==> config.mk <==
export PLATFORM = asap7
export DESIGN_NAME = gray_conv_arb
export DESIGN_NICKNAME = d
export VERILOG_FILES = /design/src/rtl/gray_conv_arb.sv
export SDC_FILE = /design/constraint.sdc
export NUM_CORES = 1
export LEC_CHECK = 0
export BUFFER_PORTS_ARGS = -buffer_cell BUFx2_ASAP7_75t_R
export CORE_MARGIN = 1
export CORE_UTILIZATION = 30
export CORNER = WC
export DETAILED_ROUTE_END_ITERATION = 6
export PLACE_DENSITY = 0.65
export SLEW_MARGIN = 40
export SYNTH_ARGS = -nofsm -noshare
export SYNTH_HDL_FRONTEND = slang
export SYNTH_SLANG_ARGS = --single-unit
==> constraint.sdc <==
# times in ps, capacitances in fF
create_clock -name clk -period 360 [get_ports clk]
set_input_delay 36 -clock clk [delete_from_list [all_inputs] [get_ports clk]]
set_output_delay 36 -clock clk [all_outputs]
set_load 5 [all_outputs]
==> src/rtl/gray_conv_arb.sv <==
// Round-robin arbiter that shares one two-stage registered binary<->gray converter
// among NUM_REQ requesters and returns each result tagged with its requester index.
module gray_conv_arb #(
  parameter int unsigned NUM_REQ    = 4,
  parameter int unsigned DATA_WIDTH = 8,
  localparam int unsigned ID_W      = (NUM_REQ > 1) ? $clog2(NUM_REQ) : 1
) (
  input  logic                                clk,
  input  logic                                rst,
  input  logic [NUM_REQ-1:0]                  req_valid,
  input  logic [NUM_REQ-1:0]                  req_dir,
  input  logic [NUM_REQ*(DATA_WIDTH+1)-1:0]   req_data,
  output logic [NUM_REQ-1:0]                  req_ready,
  output logic                                rsp_valid,
  output logic [ID_W-1:0]                     rsp_id,
  output logic                                rsp_dir,
  output logic [DATA_WIDTH:0]                 rsp_data,
  input  logic                                rsp_ready
);

  localparam int unsigned W = DATA_WIDTH + 1;

  logic [ID_W-1:0] rr_ptr_q, rr_ptr_d;
  logic            s1_valid_q, s1_valid_d;
  logic [ID_W-1:0] s1_id_q, s1_id_d;
  logic            s1_dir_q, s1_dir_d;
  logic [W-1:0]    s1_data_q, s1_data_d;
  logic            rsp_valid_q, rsp_valid_d;
  logic [ID_W-1:0] rsp_id_q, rsp_id_d;
  logic            rsp_dir_q, rsp_dir_d;
  logic [W-1:0]    rsp_data_q, rsp_data_d;

  logic            s1_en, s2_en;
  logic            win_found, accept;
  logic [ID_W-1:0] win_id;
  logic [ID_W:0]   scan_idx;
  logic [W-1:0]    req_data_sel;
  logic [W-1:0]    b2g, g2b;
  logic            par;

  assign s2_en  = ~rsp_valid_q | rsp_ready;
  assign s1_en  = ~s1_valid_q | s2_en;
  assign accept = s1_en & ~rst & win_found;

  // Scan rr_ptr, rr_ptr+1, ... with an explicit modulo so non-power-of-2 counts wrap correctly.
  always_comb begin
    win_found = 1'b0;
    win_id    = '0;
    scan_idx  = '0;
    for (int unsigned k = 0; k < NUM_REQ; k++) begin
      scan_idx = {1'b0, rr_ptr_q} + (ID_W+1)'(k);
      if (scan_idx >= (ID_W+1)'(NUM_REQ)) begin
        scan_idx = scan_idx - (ID_W+1)'(NUM_REQ);
      end
      if (!win_found && req_valid[scan_idx[ID_W-1:0]]) begin
        win_found = 1'b1;
        win_id    = scan_idx[ID_W-1:0];
      end
    end
  end

  always_comb begin
    req_ready = '0;
    if (accept) begin
      req_ready[win_id] = 1'b1;
    end
  end

  always_comb begin
    req_data_sel = '0;
    for (int unsigned i = 0; i < NUM_REQ; i++) begin
      if (req_ready[i]) begin
        req_data_sel = req_data[i*W +: W];
      end
    end
  end

  // Shared converter: both directions computed from S1, selected by the captured direction.
  assign b2g = s1_data_q ^ (s1_data_q >> 1);

  always_comb begin
    g2b = '0;
    par = 1'b0;
    for (int k = int'(DATA_WIDTH); k >= 0; k--) begin
      par    = par ^ s1_data_q[k];
      g2b[k] = par;
    end
  end

  always_comb begin
    rr_ptr_d    = rr_ptr_q;
    s1_valid_d  = s1_valid_q;
    s1_id_d     = s1_id_q;
    s1_dir_d    = s1_dir_q;
    s1_data_d   = s1_data_q;
    rsp_valid_d = rsp_valid_q;
    rsp_id_d    = rsp_id_q;
    rsp_dir_d   = rsp_dir_q;
    rsp_data_d  = rsp_data_q;

    if (accept) begin
      rr_ptr_d = (win_id == ID_W'(NUM_REQ - 1)) ? '0 : win_id + ID_W'(1);
    end

    if (s1_en) begin
      s1_valid_d = accept;
      if (accept) begin
        s1_id_d   = win_id;
        s1_dir_d  = req_dir[win_id];
        s1_data_d = req_data_sel;
      end
    end

    if (s2_en) begin
      rsp_valid_d = s1_valid_q;
      rsp_id_d    = s1_id_q;
      rsp_dir_d   = s1_dir_q;
      rsp_data_d  = s1_dir_q ? b2g : g2b;
    end
  end

  always_ff @(posedge clk) begin
    if (rst) begin
      rr_ptr_q    <= '0;
      s1_valid_q  <= 1'b0;
      s1_id_q     <= '0;
      s1_dir_q    <= 1'b0;
      s1_data_q   <= '0;
      rsp_valid_q <= 1'b0;
      rsp_id_q    <= '0;
      rsp_dir_q   <= 1'b0;
      rsp_data_q  <= '0;
    end else begin
      rr_ptr_q    <= rr_ptr_d;
      s1_valid_q  <= s1_valid_d;
      s1_id_q     <= s1_id_d;
      s1_dir_q    <= s1_dir_d;
      s1_data_q   <= s1_data_d;
      rsp_valid_q <= rsp_valid_d;
      rsp_id_q    <= rsp_id_d;
      rsp_dir_q   <= rsp_dir_d;
      rsp_data_q  <= rsp_data_d;
    end
  end

  assign rsp_valid = rsp_valid_q;
  assign rsp_id    = rsp_id_q;
  assign rsp_dir   = rsp_dir_q;
  assign rsp_data  = rsp_data_q;

endmodule

# == Yosys cells after proc, flatten, opt, wreduce, memory -nomap -nowiden ==
# Index checks and enable logic that the tools add are counted.
# word_totals
rom_bits,0
memories,0
inputBits,47
ramBits,0
out_inout_bits,17
ff_bits,28
latch_bits,0
word_cells,83
# op_classes
n_lt_le_gt_ge,10
n_addsub,8
mux,31
shifts,0
bitwise,16
eq_ne,1
reduce_logical,8
n_mul,0
div_mod_pow,0
# op_table
operator,n
9-bit two-way mux,5
2-bit two-way mux,9
"2-bit by 3-bit less-than comparator with 1-bit output, second input constant",5
1-bit binary-select mux with 2-bit select,5
1-bit two-way mux,10
"3-bit >= comparator, second input constant",3
9-bit by 8-bit XOR with 9-bit output,1
"2-bit by 1-bit subtractor with 2-bit output, second input constant",4
1-bit XOR,8
"2-bit by 2-bit adder with 3-bit output, second input constant",2
1-bit logical AND,4
4-bit two-way mux,1
"2-bit by 1-bit adder with 3-bit output, second input constant",1
"2-bit by 3-bit >= comparator with 1-bit output, second input constant",1
1-bit zero test,3
1-bit NOT,3
"2-bit by 1-bit adder with 2-bit output, second input constant",1
1-bit AND,2
1-bit demux with 2-bit select,1
"2-bit == test, second input constant",1
"2-bit by 1-bit >= comparator with 1-bit output, second input constant",1
1-bit OR,2
2-bit AND reduction,1

# == Longest topological paths before layout ==
# Gate-level depths: netlist of run 1.
# depth
ltp_word,23
depth_mapped,8
mapped_depth_nobuf,6

# == Least setup slack after synthesis of run 1 ==
# Ideal clock, no wire load.
# synth_path
kind,reg-to-reg
startpoint,register rr_ptr_q[1]
endpoint,register s1_data_q[3]
arrival_time_ps,376.2
setup_ps,28.2
required_ps,331.8
path_buffers,1
slack_ps,-44.5
path_stages_with_launch,8
path_cell_list,DFFHQNx1 -> AND2x2 -> AO21x1 -> AOI221x1 -> AND3x1 -> BUFx3 -> AO32x1 -> OR3x1
# synth_rtl
element,line,source
from (decl),23,"logic [ID_W-1:0] rr_ptr_q, rr_ptr_d;"
from (signal assigned),134,rr_ptr_q <= rr_ptr_d;
"parallel branches: the longest is 18 deep, another holds 2-bit by 1-bit adder with 3-bit output",--,
4-bit two-way mux *,64,if (accept) begin
named net req_ready[1],13,"output logic [NUM_REQ-1:0] req_ready,"
9-bit two-way mux * (3 in a row),72,if (req_ready[i]) begin
to (signal assigned),138,s1_data_q <= s1_data_d;
to (decl),27,"logic [W-1:0] s1_data_q, s1_data_d;"
# Mark *: on every way through the listed nets, which the timed path passes. The select of a mux whose other input is x is not followed.
# A chain may end at the register's enable or synchronous reset.

# == Worst setup path after layout of run 1 ==
# layout_path
startpoint,register rr_ptr_q[1]
endpoint,output req_ready[0]
# layout_via
elab_chain_cells,19
# layout_rtl
element,line
"parallel branches: the longest is 18 deep, another holds 2-bit by 1-bit adder with 3-bit output",--
4-bit two-way mux *,64
to (decl),13
# Every way passes the cells marked *. The select of a mux whose other input is x is not followed.

==> summary by stage, run 1 <==
GRT
For this run, the total global-route usage over all layers was measured as 5.66%. The number of global-route vias before repair is 2144. The first-pass GRT wire length is 942 um. Entering global routing, the biggest net connects 22 pins.

Summed over all layers, the global routing overflow is 0.

STA
The worst-case clock skew is 7.79 ps. The number of slew-limit violations in the final report is 0. The remaining max-slew budget at the tightest pin is 59.1%. Based on the critical path, the design can be clocked at up to 2140 MHz. The measured slew at the worst slew-check pin is 131 ps. The final count of hold timing violations came to 0. The final critical-path setup slack is -106 ps.

The worst hold slack across all endpoints is 8.90 ps. Setup repair after global routing could not meet its margin everywhere. Counting I/O delays and the setup requirement, the final critical path takes 466 ps. The number of endpoints failing setup at the final stage is 21. The share of the cycle needed by the critical path after routing is 130%.

Run
Across the run, the number of max-cap violations was 0.

Routing
The detailed-route DRC error count is 0. The count of nets left with antenna violations once routing finished came out at 0. The number of DRC markers in iteration 0 is 73. The first detailed-routing pass ran for 4 iterations. The detailed-route vias per instance is 5.70. The post-detailed-routing wire length is 556 um. The average wire per standard cell is 1.51 um. The routed layout has 2103 vias.

Pwr
The share of total power dissipated in combinational logic is 58.9%. The switching portion of total power is 33.9%. The static power due to leakage is 0.425 uW. Summed over all nets, the switching power comes to 113 uW. The largest vdd supply drop is 0.00208 V. Dividing total power by cell area gives a power density of 9400 nW/um^2. The clock group share of total power is 8.2%. The fraction of power consumed by sequential logic is 32.9%. The internal power of the cells totals 219 uW.

Worst setup path
STA classifies the critical path endpoint as an output pin. STA classifies the critical path startpoint as a register. The arrival time at the worst endpoint is 430 ps.

The setup check on the worst reg-to-reg path leaves a slack of -61 ps. Walking the worst path, the cells encountered are AND2x2 > OA21x2 > AO221x2 > BUFx3 > AND3x1 > BUFx3. At the worst endpoint, the required time is 324 ps.

The biggest cell delay along the critical path is 109 ps. The cell that appears most often on the critical path is BUFx3_ASAP7_75t_R. For this design, the slowest cell found on the critical path is DFFHQNx1_ASAP7_75t_R. Along the worst path, the maximum fanout reaches 5. By startpoint and endpoint, the worst setup path is classified as register to output pin.

Yosys
The sequential-to-total area share from yosys stat is 31.9%. The synthesized design contains 28 register bits. The post-synthesis instance total is 205. A synthesized cell averages 0.125 sq um. Counting every net in the synthesized netlist gives 252.

The synthesized area is 25.6 sq um. The count of distinct cell types in the synthesized netlist is 29. For this run, the number of Yosys warnings is 1.

CTS
CTS placed an instance of BUFx2_ASAP7_75t_R at the clock tree root. TritonCTS built the clock tree. The clock sink total is 28. In this run the deepest clock path goes through 2 buffers. For the worst-skew pair, the clock arrives at the later sink with an insertion delay of 76 ps. The H-tree depth is 1. The number of clock buffers inserted by TritonCTS is 3. The CTS clock-pin slew for the worst setup and hold paths is 70 ps.

Die
From left edge to right edge, the die measures 11.2 um. 64 I/O pins were placed. The row count is 33. The height of the die is 11.2 um. The die area is 126 sq um. The initial core utilization is 31.3%. The core area is 81.8 sq um.

Cells and area
The antenna diode instance count is 0. For this run, the post-layout net count is 352. The top cell types in the final layout, fill and taps aside, are BUFx2_ASAP7_75t_R, INVx1_ASAP7_75t_R, DFFHQNx1_ASAP7_75t_R, AND2x2_ASAP7_75t_R, NAND2x1_ASAP7_75t_R. The fraction of final layout cells with drive strength greater than 1 is 56.8%. The most common library cell in the layout ignoring fill and taps is BUFx2_ASAP7_75t_R.

Relative to the synthesized area, the layout overhead comes to 38.2%. Summing all non-filler instances in the final layout gives an area of 35.4 sq um.

Placement
The post-detailed-placement cell area is 33.3 sq um. The congestion estimate from routability-driven global placement came to 0.528. The sum of net half-perimeters after detailed placement is 445 um.

Before CTS, the worst setup slack after placement is -34.6 ps. The quantity of I/O buffers inserted on ports is 63.

Status
The flow ran to the end, but the final reports show violations. The checks that failed: negative setup slack.

Worst hold path
The min-delay analysis places its worst path in the category primary input to register.
[cell type report]
type	count	area, sq um
Clock buffer	3	0.219
Fill cell	448	46.4
Sequential cell	28	8.16
Multi-Input combinational cell	130	14.9
Tap cell	66	1.92
Timing Repair Buffer	110	8.78
Inverter	32	1.41
[through the flow]
stage	util (%)	setup TNS, ps	power, uW	instances
2_1_floorplan	-	-494	259	205
3_3_place_gp	40.7	-435	299	352
3_5_place_dp	40.7	-487	300	352
4_1_cts	42.9	-1088	333	368
5_1_grt	43.2	-1382	347	369
6_report	43.2	-1123	332	369
[repair_timing]
| action | CTS | global route |
|---|---|---|
| resized for setup | 22 | 7 |
| setup buffers | 3 | 2 |
| cloned | 1 | 0 |
| pin swaps | 15 | 14 |
| hold endpoints to repair | 10 | 0 |
| hold buffers | 9 | 0 |
| setup endpoints to repair | 21 | 21 |
[metal layers]
layer	routed length, um	track usage, %	vias to the layer above
M6	0	0	0
M1	-	-	901
M7	0	0	-
M5	19	1.54	0
M3	235	10.5	143
M4	74	3.07	22
M2	227	12.7	1037
[cell usage after synthesis (all sizes together)]
cell	number	share of area [%]
AND2	20	6.8
OA211	10	4.6
OA21	7	2.8
OAI21	1	0.46
OR4	1	0.40
AND5	1	0.46
OR3	7	2.4
INV	32	5.5
OR2	3	1.0
AO21	6	2.1
AO32	9	4.1
AOI221	1	0.80
AND3	6	2.1
AO22	9	4.6
NAND2	11	3.8
BUF	15	5.4
XOR2	5	3.1
DFFHQN	28	32
XNOR2	11	6.9
AO221	11	6.3
NOR2	5	1.7
AOI21	6	2.7
[sequential cells by signal, summed over array words and instances, names as in the netlist]
register / count
rr_ptr_q: 2
rsp_data: 9
rsp_dir: 1
rsp_id: 2
rsp_valid: 1
s1_data_q: 9
s1_dir_q: 1
s1_id_q: 2
s1_valid_q: 1
[cell families (layout without fill, tap and decap cells)]
logic type / after synthesis / count (layout) / synth area share, %
simple gates: 54 / 54 / 18.7
flops: 28 / 28 / 31.9
xor+xnor: 16 / 16 / 10.1
buf+inv: 47 / 145 / 10.9
compound gates: 60 / 60 / 28.4
[path summary, 6_finish.rpt]
| kind | start | endpoint | depth (start not counted) |
|---|---|---|---|
| setup reg to reg | rr_ptr_q[1] | s1_data_q[8] | 7 |
| hold / removal | req_data[25] | s1_data_q[7] | 3 |
| hold reg to reg | s1_id_q[0] | s1_id_q[0] | 2 |
| setup / recovery | rr_ptr_q[1] | req_ready[0] | 6 |
[power by group through the flow]
stage / sequential (uW) / clock (uW) / combinational (uW)
finish: 110 / 27.2 / 196
global route: 111 / 29.9 / 206
CTS: 110 / 27.6 / 195
detailed placement: 113 / 0 / 188
global placement: 113 / 0 / 187
floorplan: 113 / 0 / 146
[critical path: cells and delay by family (launching register included)]
kind,cells,cell delay [ps]
AO/OA/AOI/OAI,2,103
flip-flops,1,109
AND/OR/NAND/NOR,2,70
buffers and inverters,2,72
(Power assumes the default switching activity.)
==> inputs of run 2 (changes only) <==
- ABC_AREA: default -> 1
- CORE_MARGIN: 1 -> 2.5
- PLACE_DENSITY: 0.65 -> 0.62
==> run 2 against run 1 <==
Effect of this change:
- the run still ends with negative setup slack unresolved
- core utilization down 2.0 points
- sequential power up 17%
- cell area up 45%
- global-route usage down 1.7 points
- critical path depth up 5
- clock-buffer cell count unchanged
- synthesized area up 50%
- clock skew down 2.9 ps
- die area up 110%
- register-to-register slack worse by 140 ps
- power up 97%
- combinational power rose to 2.5 times the previous value
- critical endpoint unchanged
- largest cell class unchanged
==> summary by stage, run 2 <==
Yosys
By count the netlist is led by INVx1_ASAP7_75t_R, NOR3x1_ASAP7_75t_R, NOR2x1_ASAP7_75t_R. The library cell occupying the most area in the post-synthesis netlist is DFFHQNx1_ASAP7_75t_R. For this run, the leading register cell type out of synthesis is DFFHQNx1_ASAP7_75t_R. After synthesis, the cell types taking the most area are DFFHQNx1_ASAP7_75t_R, NOR3x1_ASAP7_75t_R, NOR2x1_ASAP7_75t_R. For this run, the number of Yosys warnings is 1.

For this run, asynchronously set or reset flops after synthesis account for 0%. The synthesized design devotes to its leading area cell type 21.3% of total area. The most common cell in the synthesized netlist is INVx1_ASAP7_75t_R. After synthesis, the mean cell area works out to 0.120 sq um. Synthesis produced 319 cells.

The netlist uses 30 different library cells. The number of flip-flops and latches in the synthesized netlist is 28. The synthesized area is 38.3 sq um. After synthesis, flip-flops and latches occupy 21.3% of the total area.

When the netlist entered floorplanning its net count stood at 366.

Die
The floorplan step defined a core boundary enclosing 124 sq um. The initial utilization of the core area, before any placement, comes to 30.8%. From bottom edge to top edge, the die measures 16.3 um.

The row count is 41. In this run the horizontal extent of the chip is 16.3 um. The I/O pin total is 64. The die area is 266 sq um.

GRT
The total track usage is 3.96%. The number of global-route vias before repair is 2762. The global route total overflow is 0. The largest net degree at the start of global routing is 17.

The first global-routing pass estimated 1360 um of wire.

Routing
The number of DRC markers in iteration 0 is 34. Once detail routing completed, the nets flagged for antenna violations numbered 0. The M3 layer wire length in the routed design is 353 um.

The first detailed-routing pass took 4 iterations. Summed over all nets, wire length on M4 after detailed routing comes to 108 um. The average wire per standard cell is 1.66 um. The detailed-route DRC error count is 0. Using the TritonRoute via totals, the vias-per-cell ratio works out to 5.46. After detailed routing, the wire length on M2 is 352 um. The post-detailed-routing wire length is 867 um. The detailed-route via count is 2849.

Worst setup path
Walking the worst path, the cells encountered are BUFx3 > XNOR2x2 > OAI21x1 > NAND2x2 > BUFx3 > OAI21x1 > NOR2x2 > OAI21x1 > BUFx6f > NOR2x2 > BUFx6f. The worst-case reg-to-reg path depth is 14. The worst setup path is of the register to output pin kind.

The maximum net fanout on the critical path is 6. The number of buffers and inverters on the critical path is 4. The slowest stage of the critical path is the DFFHQNx2_ASAP7_75t_R cell. The logic depth of the worst setup path including buffers is 11.

The worst setup path is captured at an output pin. The arrival time at the worst endpoint is 534 ps. The required time of the critical path is 324 ps. Among the stages of the critical path, the cell type that occurs most often is OAI21x1_ASAP7_75t_R.

The biggest cell delay along the critical path is 119 ps. The startpoint type of the worst setup path is a register. The kind of cell adding the most delay to the critical path is buffers and inverters.

Cells and area
The synthesis-to-layout area growth is 33.8%. The non-filler instance count after layout is 522. The library cells used most frequently in the layout, excluding fill and tap cells, are BUFx2_ASAP7_75t_R, INVx1_ASAP7_75t_R, NOR3x1_ASAP7_75t_R, NOR2x1_ASAP7_75t_R, DFFHQNx1_ASAP7_75t_R. The antenna diode instance count is 0.

Of the cells placed in the final design, the portion with a size suffix greater than 1 is 48.4%. The most common library cell in the layout ignoring fill and taps is BUFx2_ASAP7_75t_R. The final layout contains 488 nets. The final core utilization is 41.2%. Once layout is done, the placed cells without fillers occupy 51.3 sq um.

STA
On the final layout, the worst clock skew is 4.91 ps. Subtracting the final worst setup slack from the clock period gives 570 ps. In the finished design, the share of the clock period the worst path needs comes to 158%. Hold timing on the final database bottoms out at a slack of 10.8 ps. The maximum achievable frequency is 1750 MHz. Across all setup checks in the final design, the least slack found is -210 ps. The measured slew at the worst slew-check pin is 85.4 ps.

Setup violations remaining at the end of the flow were counted as 21. The final count of hold timing violations came to 0. Setup repair after global routing could not meet its margin everywhere. The remaining max-slew budget at the tightest pin is 73.3%. The number of slew-limit violations in the final report is 0.

CTS
The clock latency of the later-clocked register in the worst-skew pair is 81 ps. The clock drives 28 sinks. In this run the number of H-tree levels came out at 1. Clock-pin slew was measured on the worst setup and hold paths at 45 ps. The number of clock buffers added by TritonCTS is 3.

Clock tree synthesis selected as its root buffer the cell BUFx4_ASAP7_75t_R. Counting along the longest clock path gives a buffer depth of 2. The clock tree from TritonCTS is done.

Placement
The quantity of I/O buffers inserted on ports is 63. The number of instances in the placed design is 496. The worst setup slack before clock tree synthesis is -153 ps. The sum of net half-perimeters after detailed placement is 731 um. The routability-driven placement congestion ratio is 0.514. In this run the cell area measured after placement is 47.5 sq um.

Pwr
The static power due to leakage is 0.627 uW. The total power density per cell area is 12800 nW/um^2. VDD sags by at most 0.00419 V.

Worst hold path
The path class of the tightest hold or removal check is primary input to register. Counting instances, the worst hold path has a depth of 4.

Run
The max-cap check violation count is 0.

Status
The final reports fail on negative setup slack. The run finished, with violations left.
==> run 2: final cells by class <==
type | count | area [sq um]
clock inverter | 1 | 0.0729
sequential | 28 | 8.18
clock buffer | 3 | 0.306
tap | 82 | 2.39
fill | 615 | 73.1
inverter | 70 | 3.18
timing repair buffer | 135 | 12.2
multi-input combinational | 203 | 24.9
==> run 2: path summary, 6_finish.rpt <==
kind,from,endpoint,slack (ps)
setup / recovery,rr_ptr_q[0],req_ready[0],-210
hold / removal,req_dir[2],s1_dir_q,11
setup reg to reg,rr_ptr_q[0],s1_data_q[5],-206
hold reg to reg,rsp_dir,rsp_dir,101
==> run 2: what timing repair did <==
item | 4_1_cts | 5_1_grt
pin swaps | 21 | 13
endpoints found under the setup margin | 21 | 29
resized for setup | 45 | 13
setup buffers | 18 | 8
hold endpoints to repair | 1 | 0
gates cloned | 2 | 0
hold buffers | 1 | 0
==> run 2: cell families after synthesis <==
group,after synthesis,share of synthesized area (%)
and+or+nand+nor,131,41.7
xor gates and xnor gates,12,5.02
buffers and inverters,88,14.7
AOI/OAI and AO/OA,60,17.2
DFF,28,21.3
==> run 2: stage by stage <==
| stage | total power (uW) | TNS [ps] |
|---|---|---|
| final | 656 | -3440 |
| after global routing | 684 | -3841 |
| after CTS | 662 | -3477 |
| after detailed placement | 573 | -2660 |
| after global placement | 569 | -2554 |
| after floorplan | 489 | -1953 |
==> run 2: per-layer routing <==
metal	share of wire [%]	global-route usage, %
M5	6.0	1.65
M7	0	0
M6	0	0
M4	12	2.36
M3	41	7.02
M2	41	8.50
==> run 2: tightest hold or removal path: cells and delay by family <==
family | cells | cell delay (ps)
buf+inv | 1 | 24
compound gates | 3 | 58
==> run 2: where the power goes <==
group          internal, uW  leakage [uW]  switching [uW]
Clock                  12.9       0.00601            22.6
Combinational           249         0.541             242
Sequential              116        0.0797            12.7
Total                   378         0.627             277
